--- src/rtl/bcd_display_ctrl_if.sv ---
// Input handshake, conversion status and 7-segment drive of bcd_display_ctrl.
// The controller takes the slave side; the producer/board side takes master.
interface bcd_display_ctrl_if;
    logic        in_valid;
    logic [13:0] in_data;
    logic        in_ready;
    logic        busy;
    logic [15:0] bcd;
    logic        ovf;
    logic [3:0]  digit_en;
    logic [6:0]  seg;

    modport master (
        output in_valid, in_data,
        input  in_ready, busy, bcd, ovf, digit_en, seg
    );
    modport slave (
        input  in_valid, in_data,
        output in_ready, busy, bcd, ovf, digit_en, seg
    );
endinterface

--- src/rtl/bcd_display_ctrl.sv ---
// Binary-to-BCD converter (iterative shift-and-add-3) feeding a time-multiplexed
// 4-digit 7-segment display with leading-zero blanking and overflow dashes.
module bcd_display_ctrl #(
    parameter int SCAN_DIV = 4
) (
    input  logic              clk,
    input  logic              rst,
    bcd_display_ctrl_if.slave bus
);
    localparam int NUM_DIG = 4;
    localparam int PW = (SCAN_DIV > 1) ? $clog2(SCAN_DIV) : 1;
    localparam logic [PW-1:0] PRESC_MAX = PW'(SCAN_DIV - 1);

    typedef enum logic [1:0] {IDLE, CONV, COMMIT} state_t;

    state_t        state_q, state_d;
    logic [29:0]   sh_q, sh_d;
    logic [3:0]    cnt_q, cnt_d;
    logic [13:0]   cap_q, cap_d;
    logic [15:0]   bcd_q, bcd_d;
    logic          ovf_q, ovf_d;
    logic [PW-1:0] presc_q, presc_d;
    logic [1:0]    idx_q, idx_d;
    logic [3:0]    digit_en_q, digit_en_d;
    logic [6:0]    seg_q, seg_d;
    logic [29:0]   adj;
    logic [NUM_DIG-1:0] blank_d;
    logic [3:0]    nib_d;

    function automatic logic [6:0] seg_lut(input logic [3:0] d);
        case (d)
            4'd0: seg_lut = 7'h3F;
            4'd1: seg_lut = 7'h06;
            4'd2: seg_lut = 7'h5B;
            4'd3: seg_lut = 7'h4F;
            4'd4: seg_lut = 7'h66;
            4'd5: seg_lut = 7'h6D;
            4'd6: seg_lut = 7'h7D;
            4'd7: seg_lut = 7'h07;
            4'd8: seg_lut = 7'h7F;
            4'd9: seg_lut = 7'h6F;
            default: seg_lut = 7'h00;
        endcase
    endfunction

    // Add-3 correction on each BCD nibble before the shift; binary part passes through.
    assign adj[13:0] = sh_q[13:0];
    for (genvar k = 0; k < NUM_DIG; k++) begin : g_adj
        logic [3:0] nib;
        assign nib = sh_q[14+4*k +: 4];
        assign adj[14+4*k +: 4] = (nib >= 4'd5) ? nib + 4'd3 : nib;
    end

    always_comb begin
        state_d = state_q;
        sh_d    = sh_q;
        cnt_d   = cnt_q;
        cap_d   = cap_q;
        bcd_d   = bcd_q;
        ovf_d   = ovf_q;
        case (state_q)
            IDLE: if (bus.in_valid) begin
                state_d = CONV;
                sh_d    = {16'b0, bus.in_data};
                cnt_d   = 4'd0;
                cap_d   = bus.in_data;
            end
            CONV: begin
                sh_d  = {adj[28:0], 1'b0};
                cnt_d = cnt_q + 4'd1;
                if (cnt_q == 4'd13) state_d = COMMIT;
            end
            COMMIT: begin
                bcd_d   = sh_q[29:14];
                ovf_d   = cap_q > 14'd9999;
                state_d = IDLE;
            end
            default: state_d = IDLE;
        endcase
    end

    // Display is decoded from next-state bcd/ovf/idx so seg and digit_en move together,
    // including a commit that lands on a scan advance.
    always_comb begin
        presc_d    = (presc_q == PRESC_MAX) ? '0 : presc_q + PW'(1);
        idx_d      = (presc_q == PRESC_MAX) ? idx_q + 2'd1 : idx_q;
        digit_en_d = 4'b0001 << idx_d;
        blank_d[3] = (bcd_d[15:12] == 4'd0);
        blank_d[2] = blank_d[3] && (bcd_d[11:8] == 4'd0);
        blank_d[1] = blank_d[2] && (bcd_d[7:4] == 4'd0);
        blank_d[0] = 1'b0;
        nib_d      = bcd_d[{idx_d, 2'b00} +: 4];
        if (ovf_d)               seg_d = 7'h40;
        else if (blank_d[idx_d]) seg_d = 7'h00;
        else                     seg_d = seg_lut(nib_d);
    end

    always_ff @(posedge clk or posedge rst) begin
        if (rst) begin
            state_q    <= IDLE;
            sh_q       <= '0;
            cnt_q      <= '0;
            cap_q      <= '0;
            bcd_q      <= '0;
            ovf_q      <= 1'b0;
            presc_q    <= '0;
            idx_q      <= '0;
            digit_en_q <= 4'b0001;
            seg_q      <= 7'h3F;
        end else begin
            state_q    <= state_d;
            sh_q       <= sh_d;
            cnt_q      <= cnt_d;
            cap_q      <= cap_d;
            bcd_q      <= bcd_d;
            ovf_q      <= ovf_d;
            presc_q    <= presc_d;
            idx_q      <= idx_d;
            digit_en_q <= digit_en_d;
            seg_q      <= seg_d;
        end
    end

    assign bus.in_ready = (state_q == IDLE);
    assign bus.busy     = (state_q == CONV) || (state_q == COMMIT);
    assign bus.bcd      = bcd_q;
    assign bus.ovf      = ovf_q;
    assign bus.digit_en = digit_en_q;
    assign bus.seg      = seg_q;
endmodule

--- src/flat_wrapper.sv ---
// flat-port wrapper written by rule: the top's interface ports become plain ports
module bcd_display_ctrl_flat 
#(
    parameter int SCAN_DIV = 4
)
  (clk, rst, bus_in_valid, bus_in_data, bus_in_ready, bus_busy, bus_bcd, bus_ovf, bus_digit_en, bus_seg);
  bcd_display_ctrl_if bus_i ();
  input  logic clk;
  input  logic rst;
  input wire logic [$bits(bus_i.in_valid)-1:0] bus_in_valid;
  input wire logic [$bits(bus_i.in_data)-1:0] bus_in_data;
  output wire logic [$bits(bus_i.in_ready)-1:0] bus_in_ready;
  output wire logic [$bits(bus_i.busy)-1:0] bus_busy;
  output wire logic [$bits(bus_i.bcd)-1:0] bus_bcd;
  output wire logic [$bits(bus_i.ovf)-1:0] bus_ovf;
  output wire logic [$bits(bus_i.digit_en)-1:0] bus_digit_en;
  output wire logic [$bits(bus_i.seg)-1:0] bus_seg;
  assign bus_i.in_valid = bus_in_valid;
  assign bus_i.in_data = bus_in_data;
  assign bus_in_ready = bus_i.in_ready;
  assign bus_busy = bus_i.busy;
  assign bus_bcd = bus_i.bcd;
  assign bus_ovf = bus_i.ovf;
  assign bus_digit_en = bus_i.digit_en;
  assign bus_seg = bus_i.seg;
  bcd_display_ctrl #(.SCAN_DIV(SCAN_DIV)) u_core (.clk(clk), .rst(rst), .bus(bus_i));
endmodule
--- config.mk ---
export PLATFORM = ihp-sg13g2
export DESIGN_NAME = bcd_display_ctrl_flat
export DESIGN_NICKNAME = d
export VERILOG_FILES = /design/src/rtl/bcd_display_ctrl_if.sv /design/src/rtl/bcd_display_ctrl.sv /design/src/flat_wrapper.sv
export SDC_FILE = /design/constraint.sdc
export NUM_CORES = 1
export LEC_CHECK = 0
export BUFFER_PORTS_ARGS = -buffer_cell sg13g2_buf_2
export CORE_ASPECT_RATIO = 0.9
export CORE_MARGIN = 20
export CORE_UTILIZATION = 30
export CTS_BUF_LIST = sg13g2_buf_16
export CTS_CLUSTER_DIAMETER = 80
export CTS_CLUSTER_SIZE = 7
export DETAILED_ROUTE_END_ITERATION = 12
export PLACE_DENSITY_LB_ADDON = 0.3
export SYNTH_ARGS = -nofsm -noshare
export SYNTH_HDL_FRONTEND = slang
export SYNTH_SLANG_ARGS = --single-unit
--- constraint.sdc ---
create_clock -name clk -period 4.44 [get_ports clk]
set_input_delay 0.222 -clock clk [delete_from_list [all_inputs] [get_ports clk]]
set_output_delay 0.222 -clock clk [all_outputs]
set_load 0.005 [all_outputs]
==> run_results.csv <==
group,metric,value,unit
detailed_routing,routed_wl,12200,um
sta,hold_viol,0,
sta,relSlewSlack,0.858,
setup_path,critical_path.max_fanout,8,
global_route,grt.total_usage,0.0469,
detailed_routing,drtIter0Drc,101,
setup_path,slowest_delay,0.24,ns
job,maxCapViolations,0,
power_and_ir_drop,internal_power,2.17,mW
power_and_ir_drop,switching_share,0.243,
global_route,grt_util_metal3,0.0766,
global_route,use_metal2,0.115,
global_route,busiest_layer,"Metal2",
clock_network,cts_made_buffers,17,
worst_hold_path,worstHoldStart,"bus_in_data[0]",
detailed_routing,drc_errors,0,
floorplan,num_tap_cells,0,
power_and_ir_drop,p_seq_frac,0.503,
floorplan,die_x,198,um
detailed_routing,ant_nets,0,
cells_and_area,drive_gt1_frac,0.149,
placed_design,io_buffers,46,
placed_design,preCtsSetupSlack,2.74,ns
setup_path,end_kind,"flip-flop",
clock_network,hold_buffers,0,
detailed_routing,vias,2857,
clock_network,clk_latency,0.22,ns
clock_network,cts.clk_slew.worst_paths,0.02,ns
power_and_ir_drop,power.switching,0.697,mW
cells_and_area,final_common_cell,"dfrbpq_1",
power_and_ir_drop,p_per_area,360,nW/um^2
setup_path,worstPathRequired,4.51,ns
detailed_routing,routedWlPerCell,27.5,um
power_and_ir_drop,combPwrFrac,0.227,
clock_network,h-tree-depth,4,
sta,finalMaxSlewViolations,0,
power_and_ir_drop,power.leakage,888,nW
outcome,status,"finished with violations",
setup_path,cp_cell_sequence,"nand2b_2 -> buf_1 -> mux2_1 -> a22oi_1 -> nand2_1 -> a221oi_1 -> nand4_1",
clock_network,clock-sinks,78,
synthesis,synth.avg_cell_area,18.3,sq um
cells_and_area,fin_area,7950,sq um
sta,fanout_violations,1,
clock_network,cts.repair.resized,0,
sta,rsz0062_at_grt,"false",
cells_and_area,most-common-layout-cells,"dfrbpq_1, buf_2, o21ai_1",
global_route,grt_pass1_wl,19300,um
sta,setup_viol,0,
global_route,grt_pass1_vias,2901,
cells_and_area,fillCellCount,1330,
outcome,violations,"max-fanout violations",
sta,worst_slack,2.72,ns
clock_network,clockRootBuffer,"buf_16",
placed_design,gp_congestion,0.489,
sta,skew,0.0107,ns
floorplan,rows,36,
sta,fin_crit,1.72,ns
synthesis,yosys.cell_types.count,28,
power_and_ir_drop,peakVddDrop,2.44,mV
floorplan,io_pins,47,
placed_design,hpwl,9390,um
setup_path,r2r_start,"u_core.state_q[0]",
setup_path,cp_slowest_cell,"dfrbpq_1",
floorplan,fp.dieArea,35900,sq um
sta,fin_crit_sh,0.387,
global_route,use_metal4,0.000246,
cells_and_area,fin_nets,459,
worst_hold_path,min_to,"u_core.sh_q[0]",
sta,tns,0,ns
setup_path,crit_path_start_kind,"flip-flop",
setup_path,reg2reg_to,"u_core.bus.seg[3]",
sta,tightest_slew,0.355,ns
clock_network,cts_tree,"built",
floorplan,initial_core_util,0.314,
global_route,grt_max_degree,17,
sta,fmax,0.582,GHz
detailed_routing,dr.pass1.iters,4,
setup_path,path_class,"flip-flop to flip-flop",
worst_hold_path,hold_class,"input port to flip-flop",
worst_hold_path,min_path_cells,3,
detailed_routing,vias_per_cell,6.46,
floorplan,die_y,182,um
synthesis,yosys_warnings,1,
global_route,grt_overflow,0,
setup_path,worstRegToRegCells,7,
clock_network,cts_setup_buffers,0,
global_route,grt_antenna_before_repair,0,
cells_and_area,syn2layout_area_growth,18.6,%
cells_and_area,n_antenna_cell,0,
placed_design,placed_area,7170,sq um
setup_path,r2r_slack,2.72,ns
synthesis,syn-cell-area,6710,sq um
setup_path,cp.arrival,1.79,ns
synthesis,syn-num-nets,383,
floorplan,core,21400,sq um
synthesis,synth_seq_cells,78,
synthesis,synth_cells,366,
power_and_ir_drop,clkPwrFrac,0.270,
synthesis,ys_seq_area_frac,0.570,
clock_network,clk_path_buf_depth,2,
cell families (layout without fill, tap and decap cells):
| logic type | Yosys count | after routing | synth area share |
|---|---|---|---|
| XOR/XNOR | 6 | 6 | 0.0130 |
| AND/OR/NAND/NOR | 115 | 115 | 0.146 |
| AO/OA/AOI/OAI | 102 | 102 | 0.150 |
| multiplexers | 32 | 32 | 0.0866 |
| buffers and inverters | 33 | 109 | 0.0354 |
| flip-flops | 78 | 78 | 0.570 |
layout make-up:
class                   instances  area [sq um]  area share
flip-flops and latches         78          3820       0.480
repair buffers                 72           606      0.0762
inverters                      18          98.0      0.0123
multi-input cells             255          2650       0.333
clock inverters                 2          10.9     0.00137
clock buffers                  17           771      0.0969
routing by layer:
layer	share of wire	wire [um]
Metal2	0.52	6330
Metal3	0.46	5600
Metal4	0.020	245
Metal5	0	0
worst max-delay path by stage:
stage | from | end | slack, ns | cells after the start
floorplan | rst | u_core.bus.bcd[0] | 2.66 | 1
global placement | u_core.state_q[0] | u_core.bus.seg[3] | 2.79 | 7
detailed placement | u_core.state_q[0] | u_core.bus.seg[6] | 2.74 | 7
CTS | u_core.state_q[0] | u_core.bus.seg[6] | 2.75 | 7
global route | u_core.state_q[0] | u_core.bus.seg[3] | 2.58 | 7
finish | u_core.state_q[0] | u_core.bus.seg[3] | 2.72 | 7
cells in the mapped netlist:
master,instances,area (sq um)
nor3_1,7,63.5
nand3_1,7,63.5
nor2b_1,3,27.2
xnor2_1,1,14.5
nor4_1,5,54.4
dfrbpq_1,78,3820
or2_1,2,18.1
buf_1,12,87.1
buf_4,2,29.0
and4_2,1,16.3
buf_8,1,23.6
a21oi_1,29,263
and2_1,18,163
nand2b_2,1,14.5
mux2_1,32,581
nand2b_1,1,9.07
and4_1,1,14.5
nand2_2,1,10.9
nand4_1,6,65.3
xor2_1,5,72.6
a22oi_1,17,184
nand3b_1,1,12.7
a21o_1,10,127
nor2_1,20,145
nand2_1,41,298
o21ai_1,44,399
inv_1,18,98.0
a221oi_1,2,29.0
worst max-delay path: cells and delay by family, from the launching register on:
family	cells	cell delay, ns
multiplexers	1	0.21
buffers and inverters	1	0.23
flip-flops	1	0.24
AO/OA/AOI/OAI	2	0.36
AND/OR/NAND/NOR	3	0.54
power by group through the flow:
| stage | registers (mW) | clock network [mW] | logic [mW] |
|---|---|---|---|
| 3_3_place_gp | 1.45 | 0 | 0.643 |
| 6_report | 1.44 | 0.775 | 0.650 |
| 5_1_grt | 1.47 | 0.813 | 0.732 |
| 2_1_floorplan | 1.41 | 0 | 0.472 |
| 4_1_cts | 1.45 | 0.786 | 0.658 |
| 3_5_place_dp | 1.45 | 0 | 0.651 |
metrics by stage:
step,cells,total power [mW],hold slack [ns],utilization
final,442,2.87,0.206,0.372
after global routing,442,3.01,0.181,0.372
after CTS,442,2.89,0.184,0.372
after detailed placement,423,2.10,0.275,0.336
after global placement,423,2.09,0.271,0.336
after floorplan,366,1.88,0.258,-
flip-flops by register name (all words and copies together) (netlist names):
| name | count |
|---|---|
| u_core.cnt_q | 4 |
| u_core.cap_q | 10 |
| u_core.presc_q | 2 |
| u_core.bus.seg | 7 |
| u_core.sh_q | 30 |
| u_core.bus.ovf | 1 |
| u_core.bus.bcd | 16 |
| u_core.bus.digit_en | 4 |
| u_core.idx_q | 2 |
| u_core.state_q | 2 |
Note: power is estimated with default switching activity, not from simulation.
